`src/rtl/sd_in_ddr.sv`:
```
// DDR-to-SDR receiver: rebuilds full-width words from a half-width DDR bus and buffers them in a small FIFO.
// Optional macro SD_IN_DDR_CNT_EN adds a saturating 16-bit count of accepted words on word_cnt.
module sd_in_ddr #(
  parameter int width = 8,
  parameter int depth = 4
) (
  input  logic               clk,
  input  logic               reset_n,
  input  logic               c_srdy,
  output logic               c_drdy,
  input  logic [width/2-1:0] c_data,
  output logic               p_srdy,
  input  logic               p_drdy,
  output logic [width-1:0]   p_data
`ifdef SD_IN_DDR_CNT_EN
  ,
  output logic [15:0]        word_cnt
`endif
);

  localparam int AW = $clog2(depth);

  logic [width/2-1:0] r_hi_cap;
  logic [width-1:0]   r_mem [depth];
  logic [AW:0]        r_wptr;
  logic [AW:0]        r_rptr;
  logic               r_c_drdy;

  logic [width-1:0]   w_word;
  logic [AW:0]        w_count;
  logic [AW+1:0]      w_count_next;
  logic               w_empty;
  logic               w_push;
  logic               w_pop;

  // Upper half is stable while clk is high, so it is captured on the falling edge.
  always_ff @(negedge clk or negedge reset_n) begin
    if (!reset_n) r_hi_cap <= '0;
    else          r_hi_cap <= c_data;
  end

  assign w_word  = {r_hi_cap, c_data};
  assign w_empty = (r_wptr == r_rptr);
  assign w_count = r_wptr - r_rptr;
  assign w_push  = c_srdy & r_c_drdy;
  assign w_pop   = ~w_empty & p_drdy;

  assign w_count_next = {1'b0, w_count}
                      + {{(AW+1){1'b0}}, w_push}
                      - {{(AW+1){1'b0}}, w_pop};

  always_ff @(posedge clk or negedge reset_n) begin
    if (!reset_n) begin
      for (int i = 0; i < depth; i++) r_mem[i] <= '0;
    end else if (w_push) begin
      r_mem[r_wptr[AW-1:0]] <= w_word;
    end
  end

  // Ready is computed from next-cycle occupancy so a push can never land on a full FIFO.
  always_ff @(posedge clk or negedge reset_n) begin
    if (!reset_n) begin
      r_wptr   <= '0;
      r_rptr   <= '0;
      r_c_drdy <= 1'b0;
    end else begin
      if (w_push) r_wptr <= r_wptr + 1'b1;
      if (w_pop)  r_rptr <= r_rptr + 1'b1;
      r_c_drdy <= (w_count_next < (AW+2)'(depth));
    end
  end

  assign c_drdy = r_c_drdy;
  assign p_srdy = ~w_empty;
  assign p_data = r_mem[r_rptr[AW-1:0]];

`ifdef SD_IN_DDR_CNT_EN
  logic [15:0] r_word_cnt;

  always_ff @(posedge clk or negedge reset_n) begin
    if (!reset_n)                             r_word_cnt <= '0;
    else if (w_push && r_word_cnt != 16'hFFFF) r_word_cnt <= r_word_cnt + 16'd1;
  end

  assign word_cnt = r_word_cnt;
`endif

endmodule

```
`config.mk`:
```
export PLATFORM = asap7
export DESIGN_NAME = sd_in_ddr
export DESIGN_NICKNAME = d
export VERILOG_FILES = /design/src/rtl/sd_in_ddr.sv
export SDC_FILE = /design/constraint.sdc
export NUM_CORES = 1
export LEC_CHECK = 0
export ABC_AREA = 1
export BUFFER_PORTS_ARGS = -buffer_cell BUFx2_ASAP7_75t_R
export CORE_AREA = 1 1 8.4 9.3
export CORNER = WC
export CTS_CLUSTER_DIAMETER = 50
export DETAILED_ROUTE_END_ITERATION = 8
export DIE_AREA = 0 0 9.4 10.3
export GPL_TIMING_DRIVEN = 0
export HOLD_SLACK_MARGIN = 10.0
export PLACE_DENSITY = 0.74
export SETUP_SLACK_MARGIN = 2.0
export SYNTH_ARGS = -nofsm -noshare
export SYNTH_HDL_FRONTEND = slang
export SYNTH_SLANG_ARGS = --single-unit
```
`constraint.sdc`:
```
# times in ps, capacitances in fF
create_clock -name clk -period 915 [get_ports clk]
set_clock_uncertainty 15 [all_clocks]
set_input_delay 137.25 -clock clk [delete_from_list [all_inputs] [get_ports clk]]
set_output_delay 137.25 -clock clk [all_outputs]
set_load 1 [all_outputs]
```
# [Word level (Yosys, flattened, before mapping)]
# Index checks and enable logic that the tools add are counted.
[classes] n_addsub=5 order_cmp=4 n_eq_ne=1 n_mux=6 n_bitwise=5 reduce_logical=1
[op_table] op="32-bit bitwise mux" count=1
[op_table] op="8-bit two-way mux" count=3
[op_table] op="8-bit binary-select mux with 2-bit select" count=1
[op_table] op="8-bit demux with 2-bit select" count=1
[op_table] op="3-bit by 1-bit adder with 3-bit output, second input constant" count=2
[op_table] op="3-bit >= comparator, second input constant" count=2
[op_table] op="2-bit NOT with 3-bit output" count=2
[op_table] op="3-bit by 1-bit adder with 4-bit output" count=1
[op_table] op="4-bit by 3-bit < comparator with 1-bit output, second input constant" count=1
[op_table] op="4-bit by 1-bit subtractor with 4-bit output" count=1
[op_table] op="3-bit == test" count=1
[op_table] op="3-bit by 1-bit < comparator with 1-bit output, second input constant" count=1
[op_table] op="3-bit subtractor" count=1
[op_table] op="1-bit AND" count=2
[op_table] op="1-bit logical AND" count=1
[op_table] op="1-bit NOT" count=1
[totals] regBits=43 out_inout_bits=10 word_cells=30

# [Longest topological paths before layout]
# Gate-level depths: netlist (run 1).
[depth] ltp_word=6 depth_mapped=7

==> key figures, run 1 <==
Logic synthesis
  – #FFs+latches synth: 43
  – Count of cell types in the netlist: 23
  – Post-synthesis sequential area ratio: 51.54%
  – Count leader, synth: DFFASRHQNx1
  – Synth Warn #: 1
  – Synth top area share: 51.54%
  – Top cells by area, synth: DFFASRHQNx1, AO21x1, NOR2x1
  – Post-synth top cells: DFFASRHQNx1, AO21x1, NOR2x1
  – Synthesized cell area: 31.62 um^2
  – Syn Area/Cell: 0.1558 um^2
  – Post-synth top area cell: DFFASRHQNx1
  – Top_reg_cell synth: DFFASRHQNx1
  – Syn Inst Count: 203
  – Asr flop ratio synth: 100.0%

Global route
  – First-pass GRT wire length: 884 um
  – Remaining global-route overflow: 0
  – Vias in the first global route: 1,882
  – Overall global routing resource usage: 7.260%
  – Largest net degree at the start of global routing: 44

Timing
  – Final Worst Setup Slack: 205.1 ps
  – Slew margin rel.: 10.24%
  – Final Hold Vio Count: 0
  – Final setup fails: 0
  – Tightest Pin Transition: 287.2 ps
  – Worst hold slack: 73.31 ps
  – RSZ-0062 raised after global routing: no
  – Setup TNS: 0 ps
  – Slew Limit Fails: 0

Critical path
  – CP max FO: 4
  – Critical path endpoint category: register
  – CP Data Arrival Time: 749 ps
  – Worst Setup Start Kind: register
  – Worst path required time: 954 ps
  – Kind of critical path: register to register

Floorplanning
  – Die width: 9.400 um
  – Initial core utilization: 53.16%
  – Die ar.: 96.82 um^2
  – I/O Pins: 18
  – Height of the chip: 10.30 um
  – Core Region: 59.49 um^2
  – Core Rows: 30

Detailed routing
  – Remaining antenna violation count after routing: 0
  – 1st-pass router iterations: 3
  – Average vias per placed instance: 5.892
  – Vias: 1,962
  – Final routed DRC violation total: 0
  – WL final: 539 um
  – DR iter-0 viols: 19
  – DR WL/cell: 1.619 um

CTS
  – H-tree depth: 2
  – Worst-path clk slew: 58 ps
  – TritonCTS clock tree: done
  – Root Driver: BUFx2
  – Post-CTS Resized: 0
  – Hold Buf Count CTS: 0
  – Clk Latency, worst-skew pair: 100 ps
  – CTS Buf Count: 5
  – Clk sinks: 43
  – Post-CTS setup buffer count: 0
  – CTS max path bufs: 2

Layout
  – Filler Cell Count: 326
  – Final-stage net count: 281
  – Fin util: 62.60%
  – Ratio of cells with drive above 1 in the final layout: 19.41%
  – Post-route cell area: 37.24 um^2
  – Diodes inserted: 0
  – P&R area growth vs syn: 17.75%
  – Final std cells w/o fill: 333

Place
  – Port-buffer cells: 17
  – Gpl congestion: 0.5400
  – Placed cell count: 322
  – Final HPWL DP: 397.1 um
  – Pre-CTS setup slack: 179.7 ps
  – Area post-placement: 36.45 um^2

Pwr
  – Peak supply drop: 0.001451 V
  – Pwr Density: 6553 nW/um^2
  – Leakage power: 324.6 nW
  – Tot Pwr: 0.2440 mW

Job
  – Max cap viols: 0

Run status
  – Status: complete, no violations

Worst hold path
  – Hold Path Class: input port to register
==> state kept, by name, summed over array words and instances (netlist names) <==
| register | flops |
|---|---|
| c_drdy | 1 |
| r_hi_cap | 4 |
| r_mem | 32 |
| r_rptr | 3 |
| r_wptr | 3 |
==> final timing paths <==
kind	startpoint	slack, ps	end	cells past startpoint
worst min-delay path	c_data[3]	73	r_mem[27]	2
worst min register to register	r_rptr[2]	80	r_rptr[2]	1
min in group asynchronous	reset_n	90	r_mem[4]	1
worst max register to register	r_hi_cap[2]	205	r_mem[6]	3
max in group asynchronous	reset_n	282	r_hi_cap[0]	1
worst max-delay path	r_hi_cap[2]	205	r_mem[6]	3
==> metal layers <==
| layer | wire length (um) | track usage, % | vias to the layer above |
|---|---|---|---|
| M7 | 0 | 0 | - |
| M6 | 0 | 0 | 0 |
| M5 | 11 | 1.931 | 0 |
| M4 | 39 | 2.041 | 18 |
| M3 | 305 | 16.00 | 86 |
| M2 | 182 | 15.16 | 1114 |
| M1 | - | - | 744 |
==> placed cells by master, fill, tap and decap left out <==
cell type and instances:
XOR2x2 5, AOI21x1 9, BUFx2 26, BUFx6f 3
DFFASRHQNx1 43, INVx4 1, OAI21x1 4, BUFx8 1
INVx1 30, AO21x1 35, FAx1 1, AND2x4 1
INVx2 4, AO21x2 6, XOR2x1 2, AO221x1 8
AND2x2 1, XNOR2x1 2, TIEHIx1 43, NAND2x1 2
XNOR2x2 2, AND3x1 13, BUFx12f 3, NOR2x1 28
==> kinds of logic after synthesis <==
family	Yosys count	synth area share (%)
AOI/OAI and AO/OA	62	20.10
xor gates and xnor gates	11	5.763
adders and majority gates	1	0.6455
buffers and inverters	40	9.175
DFF	43	51.54
other	1	0.1383
and+or+nand+nor	45	12.63
==> cell type report <==
| cell class | count | area [um^2] | area share [%] |
|---|---|---|---|
| Multi-Input combinational cell | 119 | 12.38 | 33.24 |
| Buffer | 9 | 1.443 | 3.876 |
| Timing Repair Buffer | 17 | 1.239 | 3.328 |
| Inverter | 30 | 1.414 | 3.798 |
| Clock inverter | 5 | 0.2187 | 0.5873 |
| Clock buffer | 7 | 0.6124 | 1.644 |
| Tap cell | 60 | 1.750 | 4.699 |
| Tie cell | 43 | 1.881 | 5.051 |
| Sequential cell | 43 | 16.30 | 43.77 |
==> worst max-delay path, stage by stage (launching register included) <==
cell         delay [ps]
DFFASRHQNx1          85
INVx1                37
AND3x1               44
AO21x1               25
==> power by group <==
part           switching, mW  internal [mW]  total, mW
Clock                 0.0143        0.00888     0.0232
Sequential            0.0159         0.0728     0.0888
Combinational         0.0624         0.0694      0.132
Power figures use the tool's default switching activity.
==> run 2: changes to the inputs <==
- CORE_AREA: 1 1 8.4 9.3 -> 1 1 8.4 9.4
- DIE_AREA: 0 0 9.4 10.3 -> 0 0 9.4 10.4
- PLACE_DENSITY: 0.74 -> 0.76
- clock period: 915 -> 592 ps (I/O delays scaled with it)
==> run 2 against run 1 <==
Flip-flop and latch count unchanged. Register-to-register slack lost 160 ps. Die area rose by 0.97%. Design area hardly changed. Clock power grew 47%. Sequential share of layout area hardly changed. Setup slack worse by 160 ps. Sequential power is 54% higher. Global-route usage is 0.15 points lower. Final cell count is the same. Power up 54%. Utilization barely moved. Critical endpoint unchanged. Highest routed layer unchanged.
==> key figures, run 2 (synthesis results as in run 1) <==
Run status
  – Status: complete, no violations

Layout
  – Filler Cell Count: 292 (-10%)
  – Biggest regs: r_mem: 32 flops, r_hi_cap: 4 flops
  – Final-stage net count: 281 (unchanged)
  – Commonest non-fill, non-tap cells in the layout: DFFASRHQNx1, TIEHIx1, AO21x1
  – P&R area growth vs syn: 17.66% (about the same)
  – Ratio of cells with drive above 1 in the final layout: 19.78% (+0.37 points)
  – Max reg flops: 32 (unchanged)
  – Diodes inserted: 0 (unchanged)
  – Reg with most FFs: r_mem

Place
  – Final HPWL DP: 392.8 um (-1.1%)
  – Port-buffer cells: 17 (unchanged)
  – Gpl congestion: 0.5385 (-0.28%)

CTS
  – Root Driver: BUFx2
  – CTS max path bufs: 2 (unchanged)
  – Post-CTS Resized: 0 (unchanged)
  – Post-CTS setup buffer count: 0 (unchanged)
  – Worst-path clk slew: 58 ps (about the same)
  – H-tree depth: 2 (unchanged)
  – Hold Buf Count CTS: 0 (unchanged)
  – Clk sinks: 43 (unchanged)
  – TritonCTS clock tree: done
  – Clk Latency, worst-skew pair: 99 ps (about the same)
  – CTS Buf Count: 5 (unchanged)

Detailed routing
  – Average vias per placed instance: 5.898 (+0.10%)
  – DR WL/cell: 1.586 um (-2.0%)
  – Vias: 1,964 (+0.10%)
  – Remaining antenna violation count after routing: 0 (unchanged)
  – DR iter-0 viols: 77 (+58)
  – M2 WL: 175 um (-3.8%)
  – WL final: 528 um (-2.0%)
  – Final routed DRC violation total: 0 (unchanged)
  – DR WL M3: 284 um (-6.9%)
  – M4 routed WL: 58 um (+49%)
  – 1st-pass router iterations: 4 (+1)

Critical path
  – Worst path required time: 633 ps (-321 ps)
  – Worst Setup Start Kind: register
  – CP Data Arrival Time: 591 ps (-158 ps)
  – CP max FO: 4 (unchanged)
  – Critical path endpoint category: register
  – Kind of critical path: register to register

Global route
  – Remaining global-route overflow: 0 (unchanged)
  – Largest net degree at the start of global routing: 44 (unchanged)
  – Vias in the first global route: 1,885 (+0.16%)
  – First-pass GRT wire length: 886 um (+0.23%)
  – Overall global routing resource usage: 7.111% (-0.15 points)

Timing
  – Final setup fails: 0 (unchanged)
  – RSZ-0062 raised after global routing: no
  – Setup TNS: 0 ps (unchanged)
  – Slew margin rel.: 8.570% (-1.7 points)
  – Final min period: 550.7 ps
  – Final Hold Vio Count: 0 (unchanged)
  – Final Cycle Share: 93.02%
  – Max Clk Rate: 1.831 GHz
  – Worst hold slack: 24.23 ps (-49.08 ps)
  – Tightest Pin Transition: 292.6 ps (+5.351 ps)
  – Slew Limit Fails: 0 (unchanged)

Floorplanning
  – Die width: 9.400 um (unchanged)
  – Core Rows: 30 (unchanged)
  – Height of the chip: 10.40 um (+0.97%)
  – Core Region: 59.49 um^2 (unchanged)
  – Initial core utilization: 53.16% (unchanged)
  – Die ar.: 97.76 um^2 (+0.97%)
  – I/O Pins: 18 (unchanged)

Worst hold path
  – Hold Path Class: input port to register

Pwr
  – Peak supply drop: 0.002771 V (+91%)
  – Pwr Density: 10,100 nW/um^2 (+54%)
  – Leakage power: 323.7 nW (-0.25%)

Job
  – Max cap viols: 0 (unchanged)
run 2: cell count changes in the layout (fill, tap and decap cells not counted), sizes merged:
cell,delta
INV,-1
BUF,+1
run 2: worst max-delay path, cell delays in order, from the launching register on:
cell         delay, ps
DFFASRHQNx1         87
INVx1               38
AND3x1              44
AO21x1              26
run 2: metal layers:
layer	vias to the layer above	share of wire (%)	track usage (%)
M1	744	-	-
M3	113	54	15.62
M5	0	2.1	1.760
M2	1092	33	15.00
M6	0	0	0
M7	-	0	0
M4	15	11	2.099
run 2: final timing paths:
check	slack, ps	startpoint	cells after the start	to
max in group asynchronous	170	reset_n	1	r_hi_cap[3]
min reg2reg	82	r_rptr[2]	1	r_rptr[2]
max reg2reg	41	r_hi_cap[2]	3	r_mem[6]
max	41	r_hi_cap[2]	3	r_mem[6]
min	24	c_data[2]	2	r_mem[10]
min in group asynchronous	44	reset_n	1	r_rptr[0]
run 2: cell type report:
type	count	area [um^2]	share of cell area [%]
Sequential cell	43	16.30	43.81
Tie cell	43	1.881	5.055
Multi-Input combinational cell	119	12.38	33.27
Inverter	30	1.414	3.801
Buffer	9	1.443	3.879
Clock buffer	8	0.6269	1.685
Timing Repair Buffer	17	1.239	3.331
Tap cell	60	1.750	4.702
Clock inverter	4	0.1750	0.4702
run 2: power breakdown:
group	total [mW]	internal (mW)	switching, mW	leakage [nW]
Sequential	0.137	0.113	0.0245	102
Clock	0.0342	0.0127	0.0216	9.90
Combinational	0.204	0.107	0.0969	212
Total	0.376	0.232	0.143	324
run 2: metrics by stage:
step	power, mW	cells	util [%]	setup slack [ps]	cell area, um^2
2_1_floorplan	0.3088	245	-	77.80	33.46
3_3_place_gp	0.3429	322	61.27	61.38	36.45
3_5_place_dp	0.3451	322	61.27	56.78	36.45
4_1_cts	0.3775	333	62.55	38.86	37.21
5_1_grt	0.3910	333	62.55	30.05	37.21
6_report	0.3757	333	62.55	41.33	37.21
